### config.mk
export PLATFORM = asap7
export DESIGN_NAME = sram_tp_burst_reader
export DESIGN_NICKNAME = d
export VERILOG_FILES = /design/src/rtl/sram_tp_burst_reader_pkg.sv /design/src/rtl/sram_tp_burst_reader_fifo_sync_reg_based.sv /design/src/rtl/sram_tp_burst_reader.sv
export SDC_FILE = /design/constraint.sdc
export NUM_CORES = 1
export LEC_CHECK = 0
export BUFFER_PORTS_ARGS = -buffer_cell BUFx3_ASAP7_75t_R
export CORE_ASPECT_RATIO = 1.1
export CORE_UTILIZATION = 40
export CORNER = BC
export DETAILED_ROUTE_END_ITERATION = 16
export GPL_TIMING_DRIVEN = 0
export SYNTH_ARGS = -nofsm -noshare
export SYNTH_HDL_FRONTEND = slang
export SYNTH_SLANG_ARGS = --single-unit
### constraint.sdc
# times in ps, capacitances in fF
create_clock -name clk -period 360 [get_ports clk]
set_input_delay 36 -clock clk [delete_from_list [all_inputs] [get_ports clk]]
set_output_delay 36 -clock clk [all_outputs]
set_load 2 [all_outputs]
### src/rtl/sram_tp_burst_reader_pkg.sv
// Shared state encodings and width helper for the SRAM two-port burst read controller.
package sram_tp_burst_reader_pkg;

    localparam logic [1:0] SRAM_BRD_IDLE  = 2'd0;
    localparam logic [1:0] SRAM_BRD_ISSUE = 2'd1;
    localparam logic [1:0] SRAM_BRD_DRAIN = 2'd2;

    // Ceiling log2 with a floor of one bit so degenerate sizes still get a real signal.
    function automatic int func_log2(input int n);
        int r;
        r = 1;
        while ((1 << r) < n) begin
            r = r + 1;
        end
        return r;
    endfunction

endpackage

### src/rtl/sram_tp_burst_reader_fifo_sync_reg_based.sv
// Register-array FIFO with occupancy count; synchronous active-low reset plus a synchronous clear.
module fifo_sync_reg_based
    import sram_tp_burst_reader_pkg::*;
#(
    parameter int DEPTH   = 4,
    parameter int DATA_WD = 8,
    localparam int CNT_WD = func_log2(DEPTH + 1),
    localparam int PTR_WD = func_log2(DEPTH)
) (
    input  logic               clk,
    input  logic               rstn,
    input  logic               clr_i,
    input  logic               push_i,
    input  logic [DATA_WD-1:0] dat_i,
    input  logic               pop_i,
    output logic [DATA_WD-1:0] dat_o,
    output logic [CNT_WD-1:0]  cnt_o
);

    localparam logic [PTR_WD-1:0] PTR_LAST = PTR_WD'(DEPTH - 1);

    logic [DATA_WD-1:0] mem_q [DEPTH];
    logic [PTR_WD-1:0]  wr_ptr_q;
    logic [PTR_WD-1:0]  rd_ptr_q;
    logic [CNT_WD-1:0]  cnt_q;

    always_ff @(posedge clk) begin
        if (push_i) begin
            mem_q[wr_ptr_q] <= dat_i;
        end
    end

    always_ff @(posedge clk) begin
        if (!rstn || clr_i) begin
            wr_ptr_q <= '0;
            rd_ptr_q <= '0;
            cnt_q    <= '0;
        end else begin
            if (push_i) begin
                wr_ptr_q <= (wr_ptr_q == PTR_LAST) ? '0 : wr_ptr_q + PTR_WD'(1);
            end
            if (pop_i) begin
                rd_ptr_q <= (rd_ptr_q == PTR_LAST) ? '0 : rd_ptr_q + PTR_WD'(1);
            end
            case ({push_i, pop_i})
                2'b10:   cnt_q <= cnt_q + CNT_WD'(1);
                2'b01:   cnt_q <= cnt_q - CNT_WD'(1);
                default: cnt_q <= cnt_q;
            endcase
        end
    end

    assign dat_o = mem_q[rd_ptr_q];
    assign cnt_o = cnt_q;

endmodule

### src/rtl/sram_tp_burst_reader.sv
// Burst read controller for the multi-bank two-port SRAM read port, credit-limited output buffer.
// Optional abort port enabled by defining SRAM_TP_BURST_READER_ABORT_EN.
module sram_tp_burst_reader
    import sram_tp_burst_reader_pkg::*;
#(
    parameter int KNOB_REGOUT  = 0,
    parameter int NUMB_BNK     = 4,
    parameter int SIZE         = 12,
    parameter int DATA_WD      = 16,
    parameter int BUF_DEPTH    = 4,
    localparam int NUMB_BNK_WD = func_log2(NUMB_BNK),
    localparam int SIZE_WD     = func_log2(SIZE),
    localparam int BUF_WD      = func_log2(BUF_DEPTH + 1)
) (
    input  logic                   clk,
    input  logic                   rstn,
    input  logic                   cmd_val_i,
    output logic                   cmd_rdy_o,
    input  logic [NUMB_BNK_WD-1:0] cmd_idx_bnk_i,
    input  logic [SIZE_WD-1:0]     cmd_adr_i,
    input  logic [SIZE_WD-1:0]     cmd_num_i,
    output logic [NUMB_BNK_WD-1:0] cfg_idx_bnk_o,
    output logic                   rd_val_o,
    output logic [SIZE_WD-1:0]     rd_adr_o,
    input  logic                   rd_val_i,
    input  logic [DATA_WD-1:0]     rd_dat_i,
    output logic                   dat_val_o,
    input  logic                   dat_rdy_i,
    output logic [DATA_WD-1:0]     dat_dat_o,
    output logic                   dat_lst_o,
`ifdef SRAM_TP_BURST_READER_ABORT_EN
    input  logic                   abort_i,
`endif
    output logic                   busy_o,
    output logic                   done_o
);

    localparam logic [SIZE_WD-1:0] ADR_LAST = SIZE_WD'(SIZE - 1);
    localparam logic [BUF_WD:0]    CREDITS  = BUF_DEPTH[BUF_WD:0];

    if (KNOB_REGOUT != 0 && KNOB_REGOUT != 1) begin : g_bad_knob
        $error("KNOB_REGOUT must be 0 or 1");
    end
    if (BUF_DEPTH < KNOB_REGOUT + 3) begin : g_small_buf
        $error("BUF_DEPTH must be at least SRAM latency + 2");
    end

    logic [1:0]             state_q, state_d;
    logic [NUMB_BNK_WD-1:0] bnk_q;
    logic [SIZE_WD-1:0]     adr_q, rem_q, num_q, pop_cnt_q;
    logic [BUF_WD-1:0]      out_cnt_q;
    logic [BUF_WD-1:0]      buf_cnt;
    logic [BUF_WD:0]        credit_used;
    logic                   accept, issue, ret_ok, push, pop, last_hs;
    logic                   abort_now, aborting;

`ifdef SRAM_TP_BURST_READER_ABORT_EN
    logic abort_q;

    always_ff @(posedge clk) begin
        if (!rstn) begin
            abort_q <= 1'b0;
        end else begin
            abort_q <= (abort_q | abort_now) & (state_d != SRAM_BRD_IDLE);
        end
    end

    assign abort_now = abort_i & (state_q != SRAM_BRD_IDLE);
    assign aborting  = abort_q;
`else
    assign abort_now = 1'b0;
    assign aborting  = 1'b0;
`endif

    assign cmd_rdy_o = rstn & (state_q == SRAM_BRD_IDLE);
    assign accept    = cmd_val_i & cmd_rdy_o;
    assign busy_o    = (state_q != SRAM_BRD_IDLE);

    // Only returns we are actually waiting for count; anything else is left over from before a reset.
    assign ret_ok    = rd_val_i & (out_cnt_q != '0);
    assign push      = ret_ok & ~aborting & ~abort_now;
    assign dat_val_o = (buf_cnt != '0) & ~aborting & ~abort_now;
    assign pop       = dat_val_o & dat_rdy_i;
    assign dat_lst_o = dat_val_o & (pop_cnt_q == num_q);
    assign last_hs   = pop & dat_lst_o;
    assign done_o    = last_hs;

    // A word leaving the buffer this cycle hands its slot straight to the next read.
    assign credit_used = {1'b0, out_cnt_q} + {1'b0, buf_cnt} - {{BUF_WD{1'b0}}, pop};
    assign issue       = (state_q == SRAM_BRD_ISSUE) & ~abort_now & (credit_used < CREDITS);
    assign rd_val_o    = issue;
    assign rd_adr_o    = adr_q;
    assign cfg_idx_bnk_o = bnk_q;

    always_comb begin
        state_d = state_q;
        case (state_q)
            SRAM_BRD_IDLE:  if (accept) state_d = SRAM_BRD_ISSUE;
            SRAM_BRD_ISSUE: if (abort_now || (issue && rem_q == '0)) state_d = SRAM_BRD_DRAIN;
            SRAM_BRD_DRAIN: if ((aborting && out_cnt_q == '0) || last_hs) state_d = SRAM_BRD_IDLE;
            default:        state_d = SRAM_BRD_IDLE;
        endcase
    end

    always_ff @(posedge clk) begin
        if (!rstn) begin
            state_q   <= SRAM_BRD_IDLE;
            bnk_q     <= '0;
            adr_q     <= '0;
            rem_q     <= '0;
            num_q     <= '0;
            pop_cnt_q <= '0;
            out_cnt_q <= '0;
        end else begin
            state_q <= state_d;
            if (accept) begin
                bnk_q     <= cmd_idx_bnk_i;
                adr_q     <= cmd_adr_i;
                rem_q     <= cmd_num_i;
                num_q     <= cmd_num_i;
                pop_cnt_q <= '0;
            end else begin
                if (issue) begin
                    adr_q <= (adr_q == ADR_LAST) ? '0 : adr_q + SIZE_WD'(1);
                    rem_q <= rem_q - SIZE_WD'(1);
                end
                if (pop) begin
                    pop_cnt_q <= pop_cnt_q + SIZE_WD'(1);
                end
            end
            case ({issue, ret_ok})
                2'b10:   out_cnt_q <= out_cnt_q + BUF_WD'(1);
                2'b01:   out_cnt_q <= out_cnt_q - BUF_WD'(1);
                default: out_cnt_q <= out_cnt_q;
            endcase
        end
    end

    fifo_sync_reg_based #(
        .DEPTH   (BUF_DEPTH),
        .DATA_WD (DATA_WD)
    ) u_buf (
        .clk    (clk),
        .rstn   (rstn),
        .clr_i  (abort_now),
        .push_i (push),
        .dat_i  (rd_dat_i),
        .pop_i  (pop),
        .dat_o  (dat_dat_o),
        .cnt_o  (buf_cnt)
    );

`ifdef SIM_KNOB_DBG
    always_ff @(posedge clk) begin
        if (rstn) begin
            assert (!(push && !pop && {1'b0, buf_cnt} == CREDITS))
                else $fatal(1, "read buffer overflow");
        end
    end
`endif

endmodule

==> results by group, run 1 <==
Power and ir drop
  • Leak: 51.0 nW
  • Largest vdd supply drop: 3940 uV
  • Tot Pwr: 0.00176 W
  • Power density cells: 22100 nW/um2

Synth
  • Cells after synthesis: 538
  • Simple-Gate Fraction of Synth Area: 25.4%
  • YS warnings: 1
  • Syn Nets: 569
  • Netlist cell types: 33
  • Synthesis-stage register bit count: 96
  • Compound-Gate Fraction of Synth Area: 22.2%
  • XOR/XNOR Fraction of Synth Area: 3.29%
  • FFs w/ async S/R, synth: 0%
  • Post-synthesis adder-cell area fraction: 0%
  • Largest family of logic cells by synthesized area: simple AND/OR/NAND/NOR gates
  • Synth Cell Area: 68.2 um2
  • Sequential area share after synthesis: 41.0%
  • Top_reg_cell synth: DFFHQNx1
  • Average cell area after synthesis: 0.127 um2

STA
  • Fin crit period: 266 ps
  • Final count of hold timing violations: 0
  • Final worst-path cycle share: 73.9%
  • RSZ-0062 raised after global routing: false
  • Final Setup Violations: 0
  • Final Max Slew Viols: 0
  • Actual slew at the worst max-slew pin: 56.4 ps
  • Clock Skew: 3.13 ps
  • Max Fclk: 3760 MHz
  • Slew HR: 82.4%
  • TNS Setup: 0 ps

Routing
  • Total number of vias: 4881
  • DR pass1 iterations: 4
  • Post-route ant nets: 0
  • Routed wire length: 1.43 mm
  • Initial DRC count: 161
  • Vias/cell: 6.67
  • Avg WL per Cell: 1.95 um
  • Detailed-route DRC error count: 0

Die
  • Chip height: 15.7 um
  • Core ar.: 168 um2
  • Die width: 14.5 um
  • Initial core utilization: 40.7%
  • I/O pin cnt: 59
  • Die area: 227 um2
  • Row cnt: 50

Layout
  • NumNets Final: 659
  • Most common cell after layout, fill and taps aside: DFFHQNx1
  • Post-route cell area: 79.5 um2
  • Layout cell share with drive strength beyond 1: 35.1%
  • Commonest cells after routing, fill and taps aside: DFFHQNx1 (96), AO21x1 (76), NAND2x1 (60), BUFx3 (60), NOR2x1 (57)
  • Ant. Diodes: 0
  • Area growth syn-to-layout: 16.5%
  • Sequential Area: 28.0 um2
  • Area occupied by multi-input gates: 34.7 um2
  • Fill count: 881

Global route
  • Vias in the first global route: 4690
  • Grt total ovfl: 0
  • First-pass GRT wire length: 2.25 mm
  • Tot GR Track Use: 7.77%
  • Largest net degree at the start of global routing: 15

Critical path
  • Critical Path RT: 324 ps
  • Slowest cell delay on critical path: 59 ps
  • Startpoint Class: register
  • WP data arrival: 230 ps
  • CP Capture Type: output pin
  • Worst-path fanout max: 10
  • WP buf/inv: 3
  • Critical path class: register to output pin
  • CP max-delay cell: DFFHQNx1
  • Cells along the critical path: INVx1 > BUFx2 > OA211x2 > AO21x1 > BUFx3
  • Top delay family on crit path: buffers and inverters

Clock tree
  • Clock slew at reported path FFs: 19 ps
  • Clk buf depth: 2
  • Clk root buf: BUFx4
  • Sink Count: 96
  • CTS tree: built
  • Post_cts resized: 0
  • Clock latency on the worst-skew pair: 49 ps
  • TritonCTS buffer count: 9
  • H-tree depth: 3

Worst hold path
  • Min-Delay Path Class: input pin to register

Place
  • Cell Area, Placed: 76.1 um2
  • Placed wire-length estimate: 1.01 mm
  • PortBufs: 57
  • GPL Wtd Cong: 0.548

Status
  • Outcome: completed

Flow run
  • Max-cap viol count: 0
-- final timing paths --
kind	start	endpoint	slack [ps]	depth (start not counted)
setup / recovery	register	dat_dat_o[15]	94	5
hold / removal	cmd_adr_i[0]	rd_adr_o[0]	5	2
setup reg to reg	out_cnt_q[1]	u_buf.mem_q[3][11]	136	8
hold reg to reg	num_q[2]	num_q[2]	38	1
-- flip-flops by register name, indices dropped and copies added (netlist names), named ones only --
| signal | cells |
|---|---|
| rem_q | 4 |
| out_cnt_q | 3 |
| cfg_idx_bnk_o | 2 |
| u_buf.wr_ptr_q | 2 |
| pop_cnt_q | 4 |
| state_q | 2 |
| rd_adr_o | 4 |
| u_buf.mem_q | 64 |
| u_buf.cnt_o | 3 |
| u_buf.rd_ptr_q | 2 |
| num_q | 4 |
-- cell usage after synthesis (all sizes together), types with 13 or more instances --
cell type / n / area share, %
BUF: 36 / 4.5
AND2: 13 / 1.7
INV: 53 / 3.5
XNOR2: 13 / 3.1
AND3: 18 / 2.3
NOR2: 57 / 7.3
AO21: 76 / 9.7
OA211: 18 / 3.1
NAND2: 60 / 7.7
DFFHQN: 96 / 41
AND4: 13 / 1.9
OA21: 38 / 5.7
-- power breakdown --
group | internal (W) | switching [W] | total (W)
Clock | 0.000113 | 0.000134 | 0.000247
Sequential | 0.000616 | 0.000100 | 0.000716
Combinational | 0.000455 | 0.000339 | 0.000794
Total | 0.00118 | 0.000574 | 0.00176
-- metal layers --
layer | GRT usage (%) | up-vias | wire length (um)
M7 | 0 | - | 0
M6 | 0 | 0 | 0
M5 | 2.43 | 0 | 35
M4 | 2.17 | 36 | 118
M3 | 16.4 | 233 | 712
M2 | 16.6 | 2627 | 561
M1 | - | 1985 | -
-- per-stage QoR --
| step | hold slack, ps | std cells | utilization [%] | setup WS, ps |
|---|---|---|---|---|
| 3_3_place_gp | 37.6 | 695 | 45.4 | 139 |
| 6_report | 4.69 | 732 | 47.4 | 94.0 |
| 3_5_place_dp | 37.6 | 695 | 45.4 | 137 |
| 2_1_floorplan | 36.1 | 538 | - | 151 |
| 4_1_cts | 0.00218 | 727 | 47.2 | 93.3 |
| 5_1_grt | 1.22 | 732 | 47.4 | 84.1 |
-- repair_timing --
action	CTS	global route
endpoints found under the hold margin	27	13
setup buffers	0	0
hold buffers	17	5
-- logic make-up (layout without fill, tap and decap cells) --
| logic type | after synthesis | in the layout |
|---|---|---|
| buffers and inverters | 89 | 183 |
| and+or+nand+nor | 188 | 188 |
| DFF | 96 | 96 |
| AOI/OAI and AO/OA | 151 | 151 |
| xor gates and xnor gates | 14 | 14 |
-- final cells by class --
cell class	count	share of cell area [%]
multi-input cells	353	43.7
flip-flops and latches	96	35.2
inverters	53	3.05
well taps	100	3.67
repair buffers	79	8.29
plain buffers	36	3.87
clock inverters	1	0.128
clock buffers	14	2.07
Power figures use the tool's default switching activity.
==> run 2: changes to the inputs <==
Clock period 360 ps to 230 ps, I/O delays scaled along.
==> results by group, run 2 (synthesis results as in run 1) <==
Status
  • Outcome: finished with violations
  • Failing checks: setup timing

Die
  • Row cnt: 50
  • I/O pin cnt: 59
  • Die width: 14.5 um
  • Initial core utilization: 40.7%
  • Die area: 227 um2
  • Core ar.: 168 um2
  • Chip height: 15.7 um

Layout
  • Fill count: 885
  • Layout cell share with drive strength beyond 1: 39.9%
  • Largest reg by FF count: u_buf.mem_q
  • NumNets Final: 706
  • Most common cell after layout, fill and taps aside: DFFHQNx1
  • Commonest cells after routing, fill and taps aside: DFFHQNx1 (94), BUFx2 (77), BUFx3 (76), AO21x1 (76), NAND2x1 (60)
  • Area growth syn-to-layout: 22.4%
  • Largest register FFs: 64
  • Non-Filler Instances: 779
  • Ant. Diodes: 0

Routing
  • Detailed-route DRC error count: 0
  • Avg WL per Cell: 1.90 um
  • Routed wire length: 1.48 mm
  • Initial DRC count: 130
  • Post-route ant nets: 0
  • Total number of vias: 5064
  • DR pass1 iterations: 4
  • Vias/cell: 6.50

Worst hold path
  • Worst Hold End: u_buf.cnt_o[2]
  • Hold depth: 3
  • Hold Startpoint: dat_rdy_i
  • Min-Delay Path Class: input pin to register

Clock tree
  • TritonCTS buffer count: 9
  • Sink Count: 96
  • Clock slew at reported path FFs: 21 ps
  • Clk buf depth: 2
  • Clock latency on the worst-skew pair: 49 ps
  • H-tree depth: 3
  • Clk root buf: BUFx4
  • CTS tree: built

STA
  • Fin crit period: 232 ps
  • Final worst-path cycle share: 101%
  • Max Fclk: 4320 MHz
  • Clock Skew: 3.34 ps
  • RSZ-0062 raised after global routing: true
  • Final Max Slew Viols: 0
  • Actual slew at the worst max-slew pin: 56.9 ps
  • Final Setup Violations: 1
  • Final count of hold timing violations: 0
  • Final Worst Setup Slack: -1.71 ps
  • TNS Setup: -1.71 ps
  • Slew HR: 82.2%

Global route
  • First-pass GRT wire length: 2.36 mm
  • Grt total ovfl: 0
  • Vias in the first global route: 4960
  • Largest net degree at the start of global routing: 15
  • Tot GR Track Use: 8.14%

Critical path
  • R2r startpoint: out_cnt_q[0]
  • CP Capture Type: output pin
  • Critical path class: register to output pin
  • Worst R2R End: u_buf.mem_q[3][12]
  • Startpoint Class: register
  • Worst-path fanout max: 9
  • Critical Path RT: 207 ps
  • Reg2reg path depth: 9
  • CP Launch Point: u_buf.cnt_o[1]
  • WP data arrival: 209 ps
  • Reg2Reg Setup Slack: 6 ps

Power and ir drop
  • Tot Pwr: 0.00282 W
  • Leak: 54.9 nW
  • Power density cells: 33800 nW/um2
  • Largest vdd supply drop: 6300 uV

Place
  • PortBufs: 57
  • Dpl cells: 695
  • GPL Wtd Cong: 0.548
  • Placed wire-length estimate: 1.01 mm

Flow run
  • Max-cap viol count: 0
run 2: final cells by class:
cell class              count  area [um2]  area share [%]
well taps                 100        2.92            3.49
clock buffers              14        1.65            1.97
inverters                  53        2.42            2.90
flip-flops and latches     96        28.0            33.6
clock inverters             1       0.102           0.122
repair buffers            126        10.2            12.2
plain buffers              36        3.48            4.17
multi-input cells         353        34.7            41.6
run 2: worst max-delay path by stage:
stage / end / slack, ps / cells past startpoint
finish: rd_val_o / -2 / 7
global route: rd_val_o / -8 / 7
CTS: rd_val_o / -2 / 7
detailed placement: u_buf.mem_q[3][9] / 7 / 8
global placement: u_buf.mem_q[3][6] / 9 / 8
floorplan: rd_adr_o[1] / 21 / 8
run 2: worst max-delay path, stage by stage (launching register included):
cell and delay (ps):
DFFHQNx1 41, BUFx6f 18, AND4x1 23, AND4x1 25, OR5x1 20, BUFx6f 15, INVx8 5, BUFx6f 11
run 2: what timing repair did:
action                                 CTS  global route
endpoints found under the hold margin   76             1
pin swaps                                4             0
gates cloned                             0             0
hold buffers                            59             1
setup endpoints to repair               17            38
setup buffers                            8             1
resized for setup                       13            11
run 2: per-stage QoR:
stage	hold WS [ps]	util (%)	instance area (um2)	worst slack, ps
after detailed placement	37.6	45.4	76.1	6.83
after floorplan	25.3	-	68.2	20.9
after global routing	0.390	49.8	83.5	-8.23
after global placement	37.6	45.4	76.1	8.60
final	3.35	49.8	83.5	-1.71
after CTS	0.338	49.6	83.1	-2.26
run 2: layer usage:
layer	vias up	wire, um	global-route usage (%)
M7	-	0	0
M6	0	0	0
M5	0	41	2.56
M4	42	121	2.10
M3	246	730	17.4
M2	2697	585	17.3
M1	2079	-	-
run 2: where the power goes:
part           internal [W]  leakage (nW)  switching [W]
logic              0.000765          39.3       0.000552
clock network      0.000177          1.40       0.000211
registers          0.000965          14.2       0.000152
total               0.00191          54.9       0.000916
==> run 3: changes to the inputs <==
Settings changed: CORE_UTILIZATION 40 to 38.
==> results by group, run 3 (synthesis results as in run 1) <==
Die
  • I/O pin cnt: 59
  • Row cnt: 51
  • Chip height: 16.1 um
  • Die area: 237 um2
  • Initial core utilization: 38.9%
  • Core ar.: 175 um2
  • Die width: 14.8 um

Routing
  • Avg WL per Cell: 1.87 um
  • Routed wire length: 1.44 mm
  • Vias/cell: 6.58
  • Initial DRC count: 89
  • M3 WL post-DR: 733 um
  • Post-route ant nets: 0
  • DR pass1 iterations: 4
  • WL M2: 547 um
  • Detailed-route DRC error count: 0
  • DR WL M4: 128 um
  • Total number of vias: 5081

Clock tree
  • Clock slew at reported path FFs: 20 ps
  • Clock latency on the worst-skew pair: 50 ps
  • Clk root buf: BUFx4
  • CTS tree: built
  • H-tree depth: 3
  • Sink Count: 96
  • TritonCTS buffer count: 9
  • Clk buf depth: 2

Place
  • Placed wire-length estimate: 1.01 mm
  • Cell Area, Placed: 76.2 um2
  • GPL Wtd Cong: 0.555
  • PortBufs: 57

Worst hold path
  • Hold depth: 3
  • Min-Delay Path Class: input pin to register
  • Hold Startpoint: dat_rdy_i
  • Worst Hold End: u_buf.cnt_o[2]

Layout
  • Commonest cells after routing, fill and taps aside: DFFHQNx1 (94), AO21x1 (76), BUFx3 (71)
  • Core Util, Final: 47.8%
  • NumNets Final: 697
  • Most common cell after layout, fill and taps aside: DFFHQNx1
  • Ant. Diodes: 0
  • Post-route cell area: 83.8 um2
  • Fill count: 924
  • Largest register FFs: 64
  • Area growth syn-to-layout: 22.9%
  • Layout cell share with drive strength beyond 1: 39.7%
  • Largest reg by FF count: u_buf.mem_q

Critical path
  • CP max-delay cell: DFFHQNx1
  • Reg2reg path depth: 8
  • R2r startpoint: out_cnt_q[0]
  • Startpoint Class: register
  • CP Capture Type: output pin
  • Cells along the critical path: BUFx6f > OR3x1 > AOI22x1 > OR5x1 > BUFx6f > INVx8 > BUFx6f
  • WP data arrival: 209 ps
  • Worst-path fanout max: 5
  • Critical Path RT: 207 ps
  • Most common cell on crit path: BUFx6f
  • Worst R2R End: u_buf.mem_q[2][15]
  • Slowest cell delay on critical path: 44 ps
  • Critical path class: register to output pin
  • Reg2Reg Setup Slack: 9 ps

Power and ir drop
  • Leak: 55.6 nW
  • Power density cells: 34800 nW/um2
  • Largest vdd supply drop: 8070 uV
  • Tot Pwr: 0.00292 W

STA
  • RSZ-0062 raised after global routing: true
  • Final Worst Setup Slack: -2.07 ps
  • Final worst-path cycle share: 101%
  • Max Fclk: 4310 MHz
  • Clock Skew: 3.54 ps
  • Slew HR: 82.5%
  • Final Setup Violations: 1
  • Fin crit period: 232 ps
  • Final Max Slew Viols: 0
  • Final count of hold timing violations: 0
  • Actual slew at the worst max-slew pin: 56.2 ps

Status
  • Outcome: finished with violations
  • Failing checks: setup timing

Global route
  • Grt total ovfl: 0
  • First-pass GRT wire length: 2.30 mm
  • Vias in the first global route: 4894
  • Largest net degree at the start of global routing: 16
  • Tot GR Track Use: 7.60%

Flow run
  • Max-cap viol count: 0
## run 3: cell types whose count changed in the layout (fill, tap and decap cells not counted), sizes merged
| cell | previous run | this run |
|---|---|---|
| INV | 54 | 55 |
| BUF | 176 | 166 |
## run 3: power breakdown
| group | switching [W] | total (W) | internal [W] |
|---|---|---|---|
| registers | 0.000152 | 0.00112 | 0.000965 |
| logic | 0.000552 | 0.00131 | 0.000762 |
| clock network | 0.000217 | 0.000489 | 0.000272 |
| total | 0.000922 | 0.00292 | 0.00200 |
## run 3: layout make-up
class | instances | area, um2 | share of cell area [%]
Multi-Input combinational cell | 353 | 34.9 | 41.6
Sequential cell | 96 | 28.0 | 33.4
Timing Repair Buffer | 117 | 9.52 | 11.4
Buffer | 36 | 3.62 | 4.31
Tap cell | 102 | 2.97 | 3.55
Inverter | 53 | 2.42 | 2.89
Clock buffer | 13 | 2.26 | 2.70
Clock inverter | 2 | 0.146 | 0.174
## run 3: what timing repair did
action / in CTS / in global routing
hold buffers: 52 / 0
setup buffers: 7 / 0
endpoints found under the hold margin: 77 / 0
gates cloned: 1 / 0
resized for setup: 14 / 19
setup endpoints to repair: 17 / 68
pin swaps: 4 / 2
## run 3: metrics by stage
step                      TNS [ps]  worst slack [ps]  hold slack (ps)  std cells
after CTS                    -4.64             -4.64            0.324        772
after global placement           0              8.23             37.1        697
after global routing         -10.5             -10.5            0.932        772
after detailed placement         0              6.05             37.6        697
after floorplan                  0              20.9             25.3        538
final                        -2.07             -2.07             2.62        772
## run 3: worst max-delay path by stage
stage | start | endpoint | slack (ps) | cells after the start
floorplan | out_cnt_q[0] | rd_adr_o[1] | 21 | 8
global placement | out_cnt_q[0] | u_buf.mem_q[3][6] | 8 | 8
detailed placement | out_cnt_q[1] | u_buf.mem_q[3][5] | 6 | 8
CTS | u_buf.cnt_o[0] | rd_val_o | -5 | 7
global route | u_buf.cnt_o[0] | rd_val_o | -11 | 7
finish | u_buf.cnt_o[0] | rd_val_o | -2 | 7
## run 3: layer usage
layer	GRT usage, %	vias to the layer above	part of all wire, %
M6	0	0	0
M1	-	2061	-
M4	2.74	34	8.9
M7	0	-	0
M2	16.2	2718	38
M5	1.95	0	2.4
M3	16.0	268	51
## run 3: worst max-delay path, delay by kind of cell (launching register included)
kind                   cells  cell delay [ps]
flip-flops                 1               44
buffers and inverters      4               50
AND/OR/NAND/NOR            2               51
AO/OA/AOI/OAI              1               12
